[src/rtl/fetch_seq_pkg.sv]
// fetch_seq_pkg: shared state/opcode encodings and widths for the fetch sequencer
package fetch_seq_pkg;
  localparam int INSTR_W = 8;
  localparam int PC_W_DEFAULT = 8;
  localparam logic [INSTR_W-1:0] HALT_CODE = 8'hFF;
  typedef enum logic [2:0] {
    S_IDLE   = 3'd0,
    S_FETCH  = 3'd1,
    S_DECODE = 3'd2,
    S_EXEC   = 3'd3,
    S_HALTED = 3'd4
  } state_t;
  typedef enum logic [1:0] {
    OP_MOV = 2'b00,
    OP_ADD = 2'b01,
    OP_JMP = 2'b10,
    OP_SYS = 2'b11
  } opcode_t;
endpackage

[src/rtl/fetch_sequencer_instr_decoder.sv]
// instr_decoder: combinational IR decode into register fields, ALU op and control flags
//   ir_i        instruction register
//   read_reg_o  source register IR[2:0];  write_reg_o  destination IR[5:3]
//   alu_op_o    1 = add rd+rs;  is_write_o / is_jump_o / is_halt_o  class flags
//   jmp_off_o   IR[5:0] sign-extended to PC_WIDTH
module instr_decoder
  import fetch_seq_pkg::*;
#(
  parameter int PC_WIDTH   = PC_W_DEFAULT,
  parameter int REG_ADDR_W = 3
) (
  input  logic [INSTR_W-1:0]    ir_i,
  output logic [REG_ADDR_W-1:0] read_reg_o,
  output logic [REG_ADDR_W-1:0] write_reg_o,
  output logic                  alu_op_o,
  output logic                  is_write_o,
  output logic                  is_jump_o,
  output logic                  is_halt_o,
  output logic [PC_WIDTH-1:0]   jmp_off_o
);
  opcode_t op;
  assign op          = opcode_t'(ir_i[7:6]);
  assign read_reg_o  = ir_i[REG_ADDR_W-1:0];
  assign write_reg_o = ir_i[2*REG_ADDR_W-1:REG_ADDR_W];
  assign alu_op_o    = op == OP_ADD;
  assign is_write_o  = op == OP_MOV || op == OP_ADD;
  assign is_jump_o   = op == OP_JMP;
  assign is_halt_o   = ir_i == HALT_CODE;
  assign jmp_off_o   = {{(PC_WIDTH-6){ir_i[5]}}, ir_i[5:0]};
endmodule

[src/rtl/fetch_sequencer.sv]
// fetch_sequencer: multi-cycle fetch/decode/execute control FSM with jump, halt and memory wait states
//   clk, Reset (async, active-low), run (start, sampled in IDLE)
//   imem_ready / InstructionCode  instruction memory handshake and data
//   PC, IR                        registered program counter and instruction register
//   ReadReg, WriteReg, AluOp      register-file/ALU controls decoded from IR
//   RegWrite, InstrDone           one-cycle strobes in EXEC
//   Busy, Halted                  status
//   retire_count                  only with SEQ_RETIRE_COUNT_EN: saturating count of retired instructions
module fetch_sequencer
  import fetch_seq_pkg::*;
#(
  parameter int                  PC_WIDTH     = PC_W_DEFAULT,
  parameter logic [PC_WIDTH-1:0] RESET_VECTOR = '0,
  parameter int                  REG_ADDR_W   = 3
) (
  input  logic                  clk,
  input  logic                  Reset,
  input  logic                  run,
  input  logic                  imem_ready,
  input  logic [INSTR_W-1:0]    InstructionCode,
  output logic [PC_WIDTH-1:0]   PC,
  output logic [INSTR_W-1:0]    IR,
  output logic [REG_ADDR_W-1:0] ReadReg,
  output logic [REG_ADDR_W-1:0] WriteReg,
  output logic                  AluOp,
  output logic                  RegWrite,
  output logic                  InstrDone,
  output logic                  Busy,
  output logic                  Halted
`ifdef SEQ_RETIRE_COUNT_EN
  ,
  output logic [15:0]           retire_count
`endif
);
  state_t state_q, state_d;
  logic [PC_WIDTH-1:0] pc_q, pc_d, jmp_off;
  logic [INSTR_W-1:0] ir_q, ir_d;
  logic alu_op, is_write, is_jump, is_halt, in_exec;
  instr_decoder #(.PC_WIDTH(PC_WIDTH), .REG_ADDR_W(REG_ADDR_W)) u_dec (
    .ir_i       (ir_q),
    .read_reg_o (ReadReg),
    .write_reg_o(WriteReg),
    .alu_op_o   (alu_op),
    .is_write_o (is_write),
    .is_jump_o  (is_jump),
    .is_halt_o  (is_halt),
    .jmp_off_o  (jmp_off)
  );
  always_comb begin
    state_d = state_q;
    pc_d    = pc_q;
    ir_d    = ir_q;
    case (state_q)
      S_IDLE:   state_d = run ? S_FETCH : S_IDLE;
      S_FETCH: begin
        ir_d    = imem_ready ? InstructionCode : ir_q;
        state_d = imem_ready ? S_DECODE : S_FETCH;
      end
      S_DECODE: state_d = S_EXEC;
      S_EXEC: begin
        // HALT leaves PC pointing at itself; everything else advances or jumps
        state_d = is_halt ? S_HALTED : S_FETCH;
        pc_d    = is_halt ? pc_q : pc_q + (is_jump ? jmp_off : PC_WIDTH'(1));
      end
      S_HALTED: state_d = S_HALTED;
      default:  state_d = S_IDLE;
    endcase
  end
  always_ff @(posedge clk or negedge Reset) begin
    if (!Reset) begin
      state_q <= S_IDLE;
      pc_q    <= RESET_VECTOR;
      ir_q    <= '0;
    end else begin
      state_q <= state_d;
      pc_q    <= pc_d;
      ir_q    <= ir_d;
    end
  end
  assign in_exec   = state_q == S_EXEC;
  assign PC        = pc_q;
  assign IR        = ir_q;
  assign RegWrite  = in_exec && is_write;
  assign InstrDone = in_exec;
  assign AluOp     = (in_exec || state_q == S_DECODE) && alu_op;
  assign Busy      = state_q == S_FETCH || state_q == S_DECODE || in_exec;
  assign Halted    = state_q == S_HALTED;
`ifdef SEQ_RETIRE_COUNT_EN
  logic [15:0] rc_q;
  always_ff @(posedge clk or negedge Reset) begin
    if (!Reset) rc_q <= '0;
    else if (InstrDone && rc_q != 16'hFFFF) rc_q <= rc_q + 16'd1;
  end
  assign retire_count = rc_q;
`endif
endmodule
[config.mk]
export PLATFORM = ihp-sg13g2
export DESIGN_NAME = fetch_sequencer
export DESIGN_NICKNAME = d
export VERILOG_FILES = /design/src/rtl/fetch_seq_pkg.sv /design/src/rtl/fetch_sequencer_instr_decoder.sv /design/src/rtl/fetch_sequencer.sv
export SDC_FILE = /design/constraint.sdc
export NUM_CORES = 1
export LEC_CHECK = 0
export ABC_AREA = 1
export BUFFER_PORTS_ARGS = -buffer_cell sg13g2_buf_2
export CAP_MARGIN = 5
export CORE_MARGIN = 20
export CORE_UTILIZATION = 46
export DETAILED_ROUTE_END_ITERATION = 8
export PLACE_DENSITY = 0.74
export SYNTH_ARGS = -nofsm -noshare
export SYNTH_HDL_FRONTEND = slang
export SYNTH_SLANG_ARGS = --single-unit
[constraint.sdc]
create_clock -name clk -period 1.37 [get_ports clk]
set_clock_uncertainty 0.1 [all_clocks]
set_input_delay 0.137 -clock clk [delete_from_list [all_inputs] [get_ports clk]]
set_output_delay 0.137 -clock clk [all_outputs]
set_load 0.005 [all_outputs]
# Word-level counts from Yosys, hierarchy flattened
# Cells that the tools add are included.
# totals
regBits	19
in_bits	12
out_inout_bits	27
elab_cells	27
# classes
n_addsub	1
n_eq_ne	7
muxes	5
n_bitwise	1
reduce_logical	10
# ops
operator	count
$pmux 3 s5	1
$add 8x8->8	1
$eq 8x8->1 const B	1
$mux 8	1
$eq 3x2->1 const B	2
$logic_or 1x1->1	4
$reduce_and 2->1	2
$eq 3x1->1 const B	1
$eq 3x3->1 const B	1
$logic_not 3->1	1
$mux 3	1
$eq 2x1->1 const B	1
$eq 2x2->1 const B	1
$logic_and 1x1->1	2
$logic_not 2->1	1
$mux 2	1
$mux 1	1
$not 1->1	1

# Longest topological paths before layout
# Gate-level depths: netlist (run 1).
# depth
depth_word	3
depth_mapped	14
mapped_depth_nobuf	14

# Cells and area by module
# Synthesis (run 1) repeated with hierarchy kept, for this count alone.
# hier_totals
hier_cells	138
hier_area_um2	2108.3
# modules_own_cells
module	n_inst	cells_per_inst	area_each_um2	seq_area_each_um2
fetch_sequencer	1	110	1881.5	930.8
instr_decoder	1	28	226.8	0.0

# Least setup slack after synthesis (run 1)
# Ideal clock, no wire load.
# synth_path
kind	register to register
startpoint	register ir_q[7], in the netlist IR[7]
endpoint	register pc_q[7], in the netlist PC[7]
setup_time_ns	0.121
arrival_time_ns	1.175
required_time_ns	1.149
setup_slack_ns	-0.025
path_stages_with_launch	15
path_buffers	0
period_less_slack_ns	1.395
cell_sequence	dfrbpq_1 > inv_4 > nor2_2 > a21oi_2 > nand2b_2 > o21ai_1 > nand2_2 > nand2_2 > nand2_2 > nand2_2 > nand2_2 > nand3_1 > nand2_1 > nor3_1 > nor2_1
# synth_between
elab_chain_cells	3
elab_cells_between_ends	6
classes_between	add/sub: 1; eq/ne: 2; mux: 1; bitwise: 1; reduce/logical: 1
# synth_rtl
item	line_no	text
start: declaration	fetch_sequencer.sv:37	logic [INSTR_W-1:0] ir_q, ir_d;
start signal: assignment	fetch_sequencer.sv:77	ir_q <= ir_d;
$eq 2x2->1 or $eq 8x8->1 (tied branches)	fetch_sequencer_instr_decoder.sv:27, fetch_sequencer_instr_decoder.sv:28	
$mux 8 or $not 1->1 (tied branches)	-	
$add 8x8->8 or $reduce_and 2->1 (tied branches)	-	
end signal: assignment	fetch_sequencer.sv:76	pc_q <= pc_d;
end: declaration	fetch_sequencer.sv:36	logic [PC_WIDTH-1:0] pc_q, pc_d, jmp_off;
# Parallel ways exist; a longest one is shown, timed or not.
# A chain may end at the register's enable or synchronous reset.

# Final worst setup path (run 1)
# layout_path
startpoint	register ir_q[6], in the netlist IR[6]
endpoint	register pc_q[6], in the netlist PC[6]
# Same word-level chain as after synthesis.

==> results of run 1 <==
[layout make-up]
class | count | area, um^2
repair buffers | 68 | 577
flip-flops and latches | 19 | 934
inverters | 15 | 88.9
fillers | 201 | 1340
clock buffers | 7 | 59.9
multi-input cells | 92 | 918
clock inverters | 1 | 5.44
[path summary, 6_finish.rpt]
check                             end  slack, ns  depth (start not counted)
worst max-delay path            PC[6]      -0.15                         13
worst min-delay path            IR[7]       0.02                          3
worst max register to register  PC[6]      -0.15                         13
worst min register to register  PC[0]       0.19                          1
max in group asynchronous       PC[3]       0.80                          2
min in group asynchronous       IR[0]       0.06                          1
[flip-flops by register name, summed over array words and instances (netlist names)]
register and cells:
IR 8, state_q 3, PC 8
[placed cells by master, fill, tap and decap left out]
| cell | instances |
|---|---|
| dfrbpq_2 | 2 |
| nand2_2 | 7 |
| buf_4 | 2 |
| and2_1 | 1 |
| nand2b_1 | 2 |
| nand2b_2 | 1 |
| nand2_1 | 12 |
| xnor2_1 | 6 |
| inv_2 | 1 |
| inv_4 | 1 |
| nor3_1 | 3 |
| nor4_1 | 1 |
| a21oi_2 | 2 |
| nor2_2 | 2 |
| nor3_2 | 3 |
| buf_2 | 43 |
| nor2_1 | 18 |
| nand3_1 | 8 |
| mux2_1 | 4 |
| nor2b_1 | 2 |
| inv_1 | 14 |
| a21oi_1 | 11 |
| buf_1 | 30 |
| o21ai_1 | 6 |
| xor2_1 | 2 |
| nand4_1 | 1 |
| dfrbpq_1 | 17 |
[worst max-delay path, delay by kind of cell, from the launching register on]
kind                      cells  cell delay, ns
AOI/OAI and AO/OA             3            0.33
xor gates and xnor gates      1            0.12
buffers and inverters         1            0.03
DFF                           1            0.22
and+or+nand+nor               8            0.59
[per-layer routing]
layer / GRT usage / part of all wire / vias to the layer above
Metal3: 0.0876 / 0.41 / 27
Metal4: 0.00179 / 0.027 / 2
Metal5: 0 / 0.00089 / -
Metal2: 0.147 / 0.56 / 463
Metal1: - / - / 574
[logic make-up (layout without fill, tap and decap cells)]
logic type	count (synthesis)	after routing
compound gates	19	19
xor+xnor	8	8
buf+inv	23	91
flops	19	19
mux	4	4
simple gates	61	61
[repair_timing]
action,CTS,global route
endpoints found under the setup margin,3,7
pin swaps,3,4
setup buffers,6,4
resized for setup,3,4
hold buffers,0,0
[power by group through the flow]
| stage | registers [mW] | logic [mW] | clock network, mW |
|---|---|---|---|
| floorplan | 1.25 | 0.662 | 0 |
| global placement | 1.25 | 1.13 | 0 |
| detailed placement | 1.25 | 1.18 | 0 |
| CTS | 1.25 | 1.22 | 0.220 |
| global route | 1.28 | 1.41 | 0.235 |
| finish | 1.25 | 1.28 | 0.210 |
[synth_stat cells, types with 2 or more instances]
cell and n:
dfrbpq_1 19, nor2_1 19, nand2_1 14, inv_1 13, a21oi_1 12, buf_1 8
nand3_1 8, o21ai_1 6, xnor2_1 6, nand2_2 5, nor3_1 5, mux2_1 4
nand2b_1 2, nor2b_1 2, xor2_1 2
==> reports/metrics.cfg, run 1 <==
[place]
dpl.hpwl_mm=3.58
io_buffers=38
dp_slack_ns=-0.108
dp.cells=184
postPlaceCellArea_mm2=0.00241
place_congestion=0.583

[timing]
min_period_ns=1.52
finalHoldViolations=0
fin_ws_ns=-0.149
tns_ns=-0.412
period_share=1.11
fmax_mhz=658
worst_pin_slew_ns=0.241
maxSlewHeadroom=0.904
rsz0062_at_grt=yes
drv_fanout=0
final-setup-viol-count=3
finalMaxSlewViolations=0
fin_hold_ws_ns=0.0222

[drt]
ant_nets=0
wl_metal3_mm=1.87
wl_metal2_mm=2.51
num_vias=1066
wl_per_cell_um=22.3
vias_per_cell=5.28
wl_mm=4.51
first_iter_violations=56
firstDrtPassIters=4
drc=0
metal4_length_um=121

[pwr]
p_int_mw=1.80
p_clk_frac=0.077
p_comb_frac=0.466
cellLeakagePower_nw=98.9
finalPower_mw=2.74
p_seq_frac=0.457
power_per_cell_area_mw_per_mm2=1060
vdd_ir_drop_max_mv=10.3
p_switching_mw=0.938
netSwitchingFraction=0.343

[layout]
diodes=0
drive_gt1_frac=0.317
nets=213
fin_cells=202
syn2layout_area_growth_pct=31.5
post-route-util=0.659
fin_area_mm2=0.00258

[synthesis]
yosysWarnings=1
seq_area_frac_synth=0.474
ys_ff_latch=19
synth_top_area_frac=0.474
syn-num-nets=146
synth_xor_area_frac=0.0591
synth_area_leaders=dfrbpq_1 47%, nor2_1 7.0%, a21oi_1 5.5%
syn_area_per_cell_um2=14.7
ys_types=24
synth_comb_area_leader=simple AND/OR/NAND/NOR gates
synth_mux_area_frac=0.0369
yosys.area_share.simple=0.265
synthCells=134
netlist_area_mm2=0.00196
synth_compound_area_frac=0.0905
yosysTopAreaCell=dfrbpq_1
synth_flop_cell=dfrbpq_1

[critical_path]
regToRegStartpoint=IR[6]
critPathKind=flip-flop to flip-flop
crit_start=IR[6]
critPathSlowestCell=dfrbpq_2
cp_cell_sequence=inv_2 > nand3_1 > nand2_1 > a21oi_2 > o21ai_1 > nand2_2 > nand2_2 > nand2_2 > nand2_2 > nand2_2 > nand2_2 > xor2_1 > a21oi_1
worstPathRequired_ns=1.33
max_stage_delay_ns=0.22
worst_path_most_repeated_cell=nand2_2
endpoint_kind=flip-flop
critPathMaxFanout=4
arrival_ns=1.48
critPathLaunchType=flip-flop

[floorplanning]
io_pins=39
fp-row-count=16
core_mm2=0.00392
nWellTaps=0
dieArea_mm2=0.0111
start_util=0.501
die_w_um=105
fp.dieH_um=105

[cts]
clock_path_buffers=2
clkSinkCount=19
clk_pin_slew_ns=0.06
root_buffer=buf_2
h-tree-depth=2
cts_tree=done
clk_latency_ns=0.19
numCtsBuffers=5

[worst_hold_path]
min_path_type=primary input to flip-flop
min_from=InstructionCode[7]

[global_routing]
globalRouteOverflowTotal=0
antenna_found_initial=0
grt_pass1_vias=1019
grt_max_degree=9
grt_usage=0.0570
grt_pass1_wl_mm=6.62

[run_status]
violations=negative setup slack
status=finished with violations

[job]
max-cap-violations=0

No activity file was read; power rests on OpenSTA's default activity.
==> inputs of run 2 (changes only) <==
--- a/config.mk
+++ b/config.mk
@@ -9,9 +9,10 @@
 export BUFFER_PORTS_ARGS = -buffer_cell sg13g2_buf_2
 export CAP_MARGIN = 5
 export CORE_MARGIN = 20
-export CORE_UTILIZATION = 46
+export CORE_UTILIZATION = 48
+export CTS_BUF_LIST = sg13g2_buf_8
 export DETAILED_ROUTE_END_ITERATION = 8
-export PLACE_DENSITY = 0.74
+export PLACE_DENSITY = 0.77
 export SYNTH_ARGS = -nofsm -noshare
 export SYNTH_HDL_FRONTEND = slang
 export SYNTH_SLANG_ARGS = --single-unit
==> reports/metrics.cfg, run 2 (synthesis gave the netlist of run 1 again) <==
[critical_path]
critPathKind=flip-flop to flip-flop  ; unchanged
endpoint_kind=flip-flop  ; unchanged
worstPathRequired_ns=1.29  ; was 1.33 ns
max_stage_delay_ns=0.20  ; was 0.22 ns
critPathSlowestCell=dfrbpq_2  ; unchanged
cp_cell_sequence=inv_2 > nand3_1 > nor2_2 > a21oi_2 > o21ai_1 > nand2_2 > nand2_2 > nand2_2 > nand2_2 > nand2_2 > nand3_1 > nand2_2 > nor3_2 > nor2_1  ; was inv_2 > nand3_1 > nand2_1 > a21oi_2 > o21ai_1 > nand2_2 > nand2_2 > nand2_2 > nand2_2 > nand2_2 > nand2_2 > xor2_1 > a21oi_1
worst_path_most_repeated_cell=nand2_2  ; unchanged
arrival_ns=1.38  ; was 1.48 ns
critPathLaunchType=flip-flop  ; unchanged
critPathMaxFanout=4  ; unchanged

[global_routing]
grt_usage=0.0615  ; was 0.0570
antenna_found_initial=0  ; unchanged
grt_pass1_wl_mm=7.03  ; was 6.62 mm
grt_max_degree=9  ; unchanged
globalRouteOverflowTotal=0  ; unchanged
grt_pass1_vias=1118  ; was 1019

[place]
dpl.hpwl_mm=3.49  ; was 3.58 mm
place_congestion=0.570  ; was 0.583
dp.cells=184  ; unchanged
io_buffers=38  ; unchanged
dp_slack_ns=-0.0421  ; was -0.108 ns
postPlaceCellArea_mm2=0.00240  ; was 0.00241 mm^2

[job]
max-cap-violations=0  ; unchanged

[drt]
firstDrtPassIters=4  ; unchanged
num_vias=1153  ; was 1066
drc=0  ; unchanged
ant_nets=0  ; unchanged
first_iter_violations=71  ; was 56
vias_per_cell=5.62  ; was 5.28
wl_mm=4.54  ; was 4.51 mm
wl_per_cell_um=22.1  ; was 22.3 um

[cts]
numCtsBuffers=5  ; unchanged
cts_tree=done  ; unchanged
clk_latency_ns=0.14  ; was 0.19 ns
h-tree-depth=2  ; unchanged
root_buffer=buf_8  ; was buf_2
clkSinkCount=19  ; unchanged
clock_path_buffers=2  ; unchanged
clk_pin_slew_ns=0.03  ; was 0.06 ns
ctsHoldBuffers=0  ; unchanged

[timing]
finalMaxSlewViolations=0  ; unchanged
period_share=1.06  ; was 1.11
fmax_mhz=686  ; was 658 MHz
worst_pin_slew_ns=0.240  ; was 0.241 ns
tns_ns=-0.197  ; was -0.412 ns
maxSlewHeadroom=0.904  ; about the same
final-setup-viol-count=3  ; unchanged
min_period_ns=1.46  ; was 1.52 ns
drv_fanout=0  ; unchanged
rsz0062_at_grt=yes  ; unchanged
fin_ws_ns=-0.0882  ; was -0.149 ns
finalHoldViolations=0  ; unchanged

[pwr]
vdd_ir_drop_max_mv=6.23  ; was 10.3 mV
finalPower_mw=2.98  ; was 2.74 mW
cellLeakagePower_nw=92.1  ; was 98.9 nW
power_per_cell_area_mw_per_mm2=1110  ; was 1060 mW/mm^2

[layout]
syn2layout_area_growth_pct=36.1  ; was 31.5%
drive_gt1_frac=0.327  ; was 0.317
final_common_cell=buf_2  ; unchanged
nets=216  ; was 213
fin_area_mm2=0.00267  ; was 0.00258 mm^2
final_cell_mix=41 x buf_2, 30 x buf_1, 18 x nor2_1  ; was 43 x buf_2, 30 x buf_1, 18 x nor2_1
fin_cells=205  ; was 202
diodes=0  ; unchanged

[worst_hold_path]
min_path_type=primary input to flip-flop  ; unchanged

[floorplanning]
start_util=0.513  ; was 0.501
dieArea_mm2=0.0108  ; was 0.0111 mm^2
fp.dieH_um=104  ; was 105 um
nWellTaps=0  ; unchanged
fp-row-count=16  ; unchanged
core_mm2=0.00383  ; was 0.00392 mm^2
io_pins=39  ; unchanged
die_w_um=104  ; was 105 um

[run_status]
status=finished with violations  ; unchanged
violations=negative setup slack  ; unchanged

==> run 2: cell types whose count changed in the layout (fill, tap and decap cells not counted) <==
cell     before  now
buf_2        43   41
buf_4         2    0
a21oi_2       2    3
nand2_2       7    8
nand2_1      12   11
inv_1        14   16
a21oi_1      11   10
buf_8         0    5
==> run 2: worst max-delay path, delay by kind of cell, from the launching register on <==
family,cells,cell delay [ns]
flops,1,0.20
buf+inv,1,0.04
simple gates,11,0.82
compound gates,2,0.20
==> run 2: layout make-up <==
class | instances | area, um^2
Clock buffer | 5 | 118
Clock inverter | 3 | 16.3
Fill cell | 187 | 1160
Inverter | 15 | 88.9
Multi-Input combinational cell | 92 | 927
Sequential cell | 19 | 934
Timing Repair Buffer | 71 | 590
==> run 2: per-stage QoR <==
| step | utilization | hold slack, ns |
|---|---|---|
| 2_1_floorplan | - | 0.134 |
| 3_3_place_gp | 0.626 | 0.178 |
| 3_5_place_dp | 0.626 | 0.184 |
| 4_1_cts | 0.681 | 0.0731 |
| 6_report | 0.698 | 0.0763 |
| 5_1_grt | 0.698 | 0.0890 |
==> run 2: what timing repair did <==
action | CTS | global route
cloned | 0 | 0
setup buffers | 9 | 5
hold endpoints to repair | 0 | 0
pin swaps | 2 | 3
resized for setup | 2 | 9
setup endpoints to repair | 2 | 4
==> run 2: worst paths after layout <==
check / startpoint / endpoint / slack, ns / depth (start not counted)
worst max-delay path: IR[6] / PC[7] / -0.09 / 14
worst min-delay path: InstructionCode[7] / IR[7] / 0.08 / 3
worst max register to register: IR[6] / PC[7] / -0.09 / 14
worst min register to register: PC[0] / PC[0] / 0.19 / 1
max in group asynchronous: Reset / PC[7] / 0.75 / 2
min in group asynchronous: Reset / PC[2] / 0.15 / 1
==> run 2: metal layers <==
| metal | part of all wire | global-route usage | routed length [um] |
|---|---|---|---|
| Metal2 | 0.54 | 0.161 | 2430 |
| Metal5 | 0.0026 | 0 | 12 |
| Metal3 | 0.42 | 0.0928 | 1920 |
| Metal4 | 0.039 | 0.00182 | 178 |
==> run 2: power breakdown <==
part / internal, mW / switching [mW]
combinational: 0.622 / 0.669
clock: 0.275 / 0.156
sequential: 1.10 / 0.157
total: 2.00 / 0.981
==> inputs of run 3 (changes only) <==
--- a/config.mk
+++ b/config.mk
@@ -13,6 +13,7 @@
 export CTS_BUF_LIST = sg13g2_buf_8
 export DETAILED_ROUTE_END_ITERATION = 8
 export PLACE_DENSITY = 0.77
+export REMOVE_ABC_BUFFERS = 1
 export SYNTH_ARGS = -nofsm -noshare
 export SYNTH_HDL_FRONTEND = slang
 export SYNTH_SLANG_ARGS = --single-unit
==> reports/metrics.cfg, run 3 (synthesis gave the netlist of run 1 again) <==
[timing]
drv_fanout=0  ; unchanged
fmax_mhz=709  ; was 686 MHz
fin_ws_ns=-0.0412  ; was -0.0882 ns
min_period_ns=1.41  ; was 1.46 ns
rsz0062_at_grt=yes  ; unchanged
maxSlewHeadroom=0.914  ; was 0.904
period_share=1.03  ; was 1.06
worst_pin_slew_ns=0.215  ; was 0.240 ns
final-setup-viol-count=2  ; was 3
finalMaxSlewViolations=0  ; unchanged
finalHoldViolations=0  ; unchanged

[floorplanning]
fp.dieH_um=104  ; unchanged
start_util=0.513  ; unchanged
core_mm2=0.00383  ; unchanged
io_pins=39  ; unchanged
die_w_um=104  ; unchanged
fp-row-count=16  ; unchanged
dieArea_mm2=0.0108  ; unchanged
nWellTaps=0  ; unchanged

[layout]
diodes=0  ; unchanged
final_common_cell=buf_2  ; unchanged
final_cell_mix=41 x buf_2, 32 x buf_1, 17 x dfrbpq_1  ; was 41 x buf_2, 30 x buf_1, 18 x nor2_1
syn2layout_area_growth_pct=37.1  ; was 36.1%
drive_gt1_frac=0.340  ; was 0.327
fin_cells=206  ; was 205
nets=219  ; was 216

[critical_path]
critPathLaunchType=flip-flop  ; unchanged
reg2regPathDepth=14  ; unchanged
critPathSlowestCell=dfrbpq_2  ; unchanged
regToRegSetupSlack_ns=-0.04  ; was -0.09 ns
critPathKind=flip-flop to flip-flop  ; unchanged
worstPathRequired_ns=1.29  ; about the same
max_stage_delay_ns=0.20  ; about the same
arrival_ns=1.34  ; was 1.38 ns
worst_path_most_repeated_cell=nand2_2  ; unchanged
r2r_end=PC[7]  ; unchanged
critPathMaxFanout=4  ; unchanged
cp_cell_sequence=inv_2 > nand3_1 > nor2_2 > a21oi_2 > o21ai_1 > nand2_2 > nand2_2 > nand2_2 > nand2_2 > nand2_2 > nand3_1 > nand2_2 > nor3_2 > nor2_1  ; unchanged
regToRegStartpoint=IR[6]  ; unchanged
endpoint_kind=flip-flop  ; unchanged

[place]
dp_slack_ns=-0.0843  ; was -0.0421 ns
dp.cells=184  ; unchanged
place_congestion=0.579  ; was 0.570
dpl.hpwl_mm=3.46  ; was 3.49 mm
io_buffers=38  ; unchanged

[run_status]
violations=negative setup slack  ; unchanged
status=finished with violations  ; unchanged

[cts]
h-tree-depth=2  ; unchanged
cts_tree=done  ; unchanged
clock_path_buffers=2  ; unchanged
clk_pin_slew_ns=0.03  ; about the same
clkSinkCount=19  ; unchanged
clk_latency_ns=0.14  ; about the same
numCtsBuffers=5  ; unchanged
root_buffer=buf_8  ; unchanged
ctsHoldBuffers=0  ; unchanged

[drt]
vias_per_cell=5.31  ; was 5.62
drc=0  ; unchanged
metal4_length_um=86  ; was 178 um
ant_nets=0  ; unchanged
first_iter_violations=71  ; unchanged
wl_mm=4.32  ; was 4.54 mm
num_vias=1094  ; was 1153
wl_metal2_mm=2.40  ; was 2.43 mm
wl_metal3_mm=1.83  ; was 1.92 mm
highest_layer=Metal4  ; was Metal5
firstDrtPassIters=4  ; unchanged
wl_per_cell_um=21.0  ; was 22.1 um

[worst_hold_path]
min_path_cells=3  ; unchanged
min_from=InstructionCode[6]  ; was InstructionCode[7]
min_path_type=primary input to flip-flop  ; unchanged
hold_path_end=IR[6]  ; was IR[7]

[pwr]
vdd_ir_drop_max_mv=8.11  ; was 6.23 mV
cellLeakagePower_nw=87.2  ; was 92.1 nW
finalPower_mw=2.98  ; about the same
power_per_cell_area_mw_per_mm2=1110  ; about the same

[global_routing]
globalRouteOverflowTotal=0  ; unchanged
antenna_found_initial=0  ; unchanged
grt_pass1_wl_mm=7.35  ; was 7.03 mm
grt_usage=0.0628  ; was 0.0615
grt_pass1_vias=1173  ; was 1118
grt_max_degree=9  ; unchanged

[job]
max-cap-violations=0  ; unchanged

==> run 3: changes by cell type in the layout (fill, tap and decap cells not counted), sizes merged <==
cell and delta:
buf +3, inv -2
==> run 3: report_power, final <==
| group | switching (mW) | internal [mW] |
|---|---|---|
| registers | 0.152 | 1.10 |
| clock network | 0.144 | 0.271 |
| logic | 0.667 | 0.642 |
==> run 3: worst max-delay path, delay by kind of cell (launching register included) <==
kind | cells | cell delay [ns]
buffers and inverters | 1 | 0.03
flip-flops | 1 | 0.20
AND/OR/NAND/NOR | 11 | 0.80
AO/OA/AOI/OAI | 2 | 0.19
==> run 3: how the worst max path moves through the flow <==
stage | startpoint | end | slack, ns
final | IR[6] | PC[7] | -0.04
after global routing | IR[6] | PC[7] | -0.19
after CTS | IR[6] | PC[7] | -0.04
after detailed placement | IR[7] | PC[7] | -0.08
after global placement | IR[7] | PC[6] | -0.02
after floorplan | IR[7] | PC[7] | -0.03
==> run 3: per-stage QoR <==
stage	cell area [um^2]	setup TNS [ns]	hold slack [ns]	util
after CTS	2660	-0.0761	0.0753	0.695
after global placement	2400	-0.0167	0.178	0.627
after floorplan	1910	-0.0493	0.134	-
after global routing	2690	-0.515	0.0879	0.703
after detailed placement	2400	-0.132	0.178	0.627
final	2690	-0.0690	0.0811	0.703
==> run 3: routing by layer <==
metal / GRT usage / up-vias
Metal1: - / 591
Metal2: 0.169 / 485
Metal3: 0.0898 / 18
Metal4: 0.00364 / 0
Metal5: 0 / -
==> run 3: layout make-up <==
class	instances	area [um^2]
Clock inverter	1	5.44
Timing Repair Buffer	74	619
Fill cell	198	1140
Inverter	15	90.7
Multi-Input combinational cell	92	927
Sequential cell	19	934
Clock buffer	5	118
==> run 3: repair_timing <==
action / in CTS / in global routing
pin swaps: 7 / 9
setup buffers: 15 / 9
cloned: 0 / 0
endpoints found under the setup margin: 2 / 6
gates resized for setup: 7 / 8
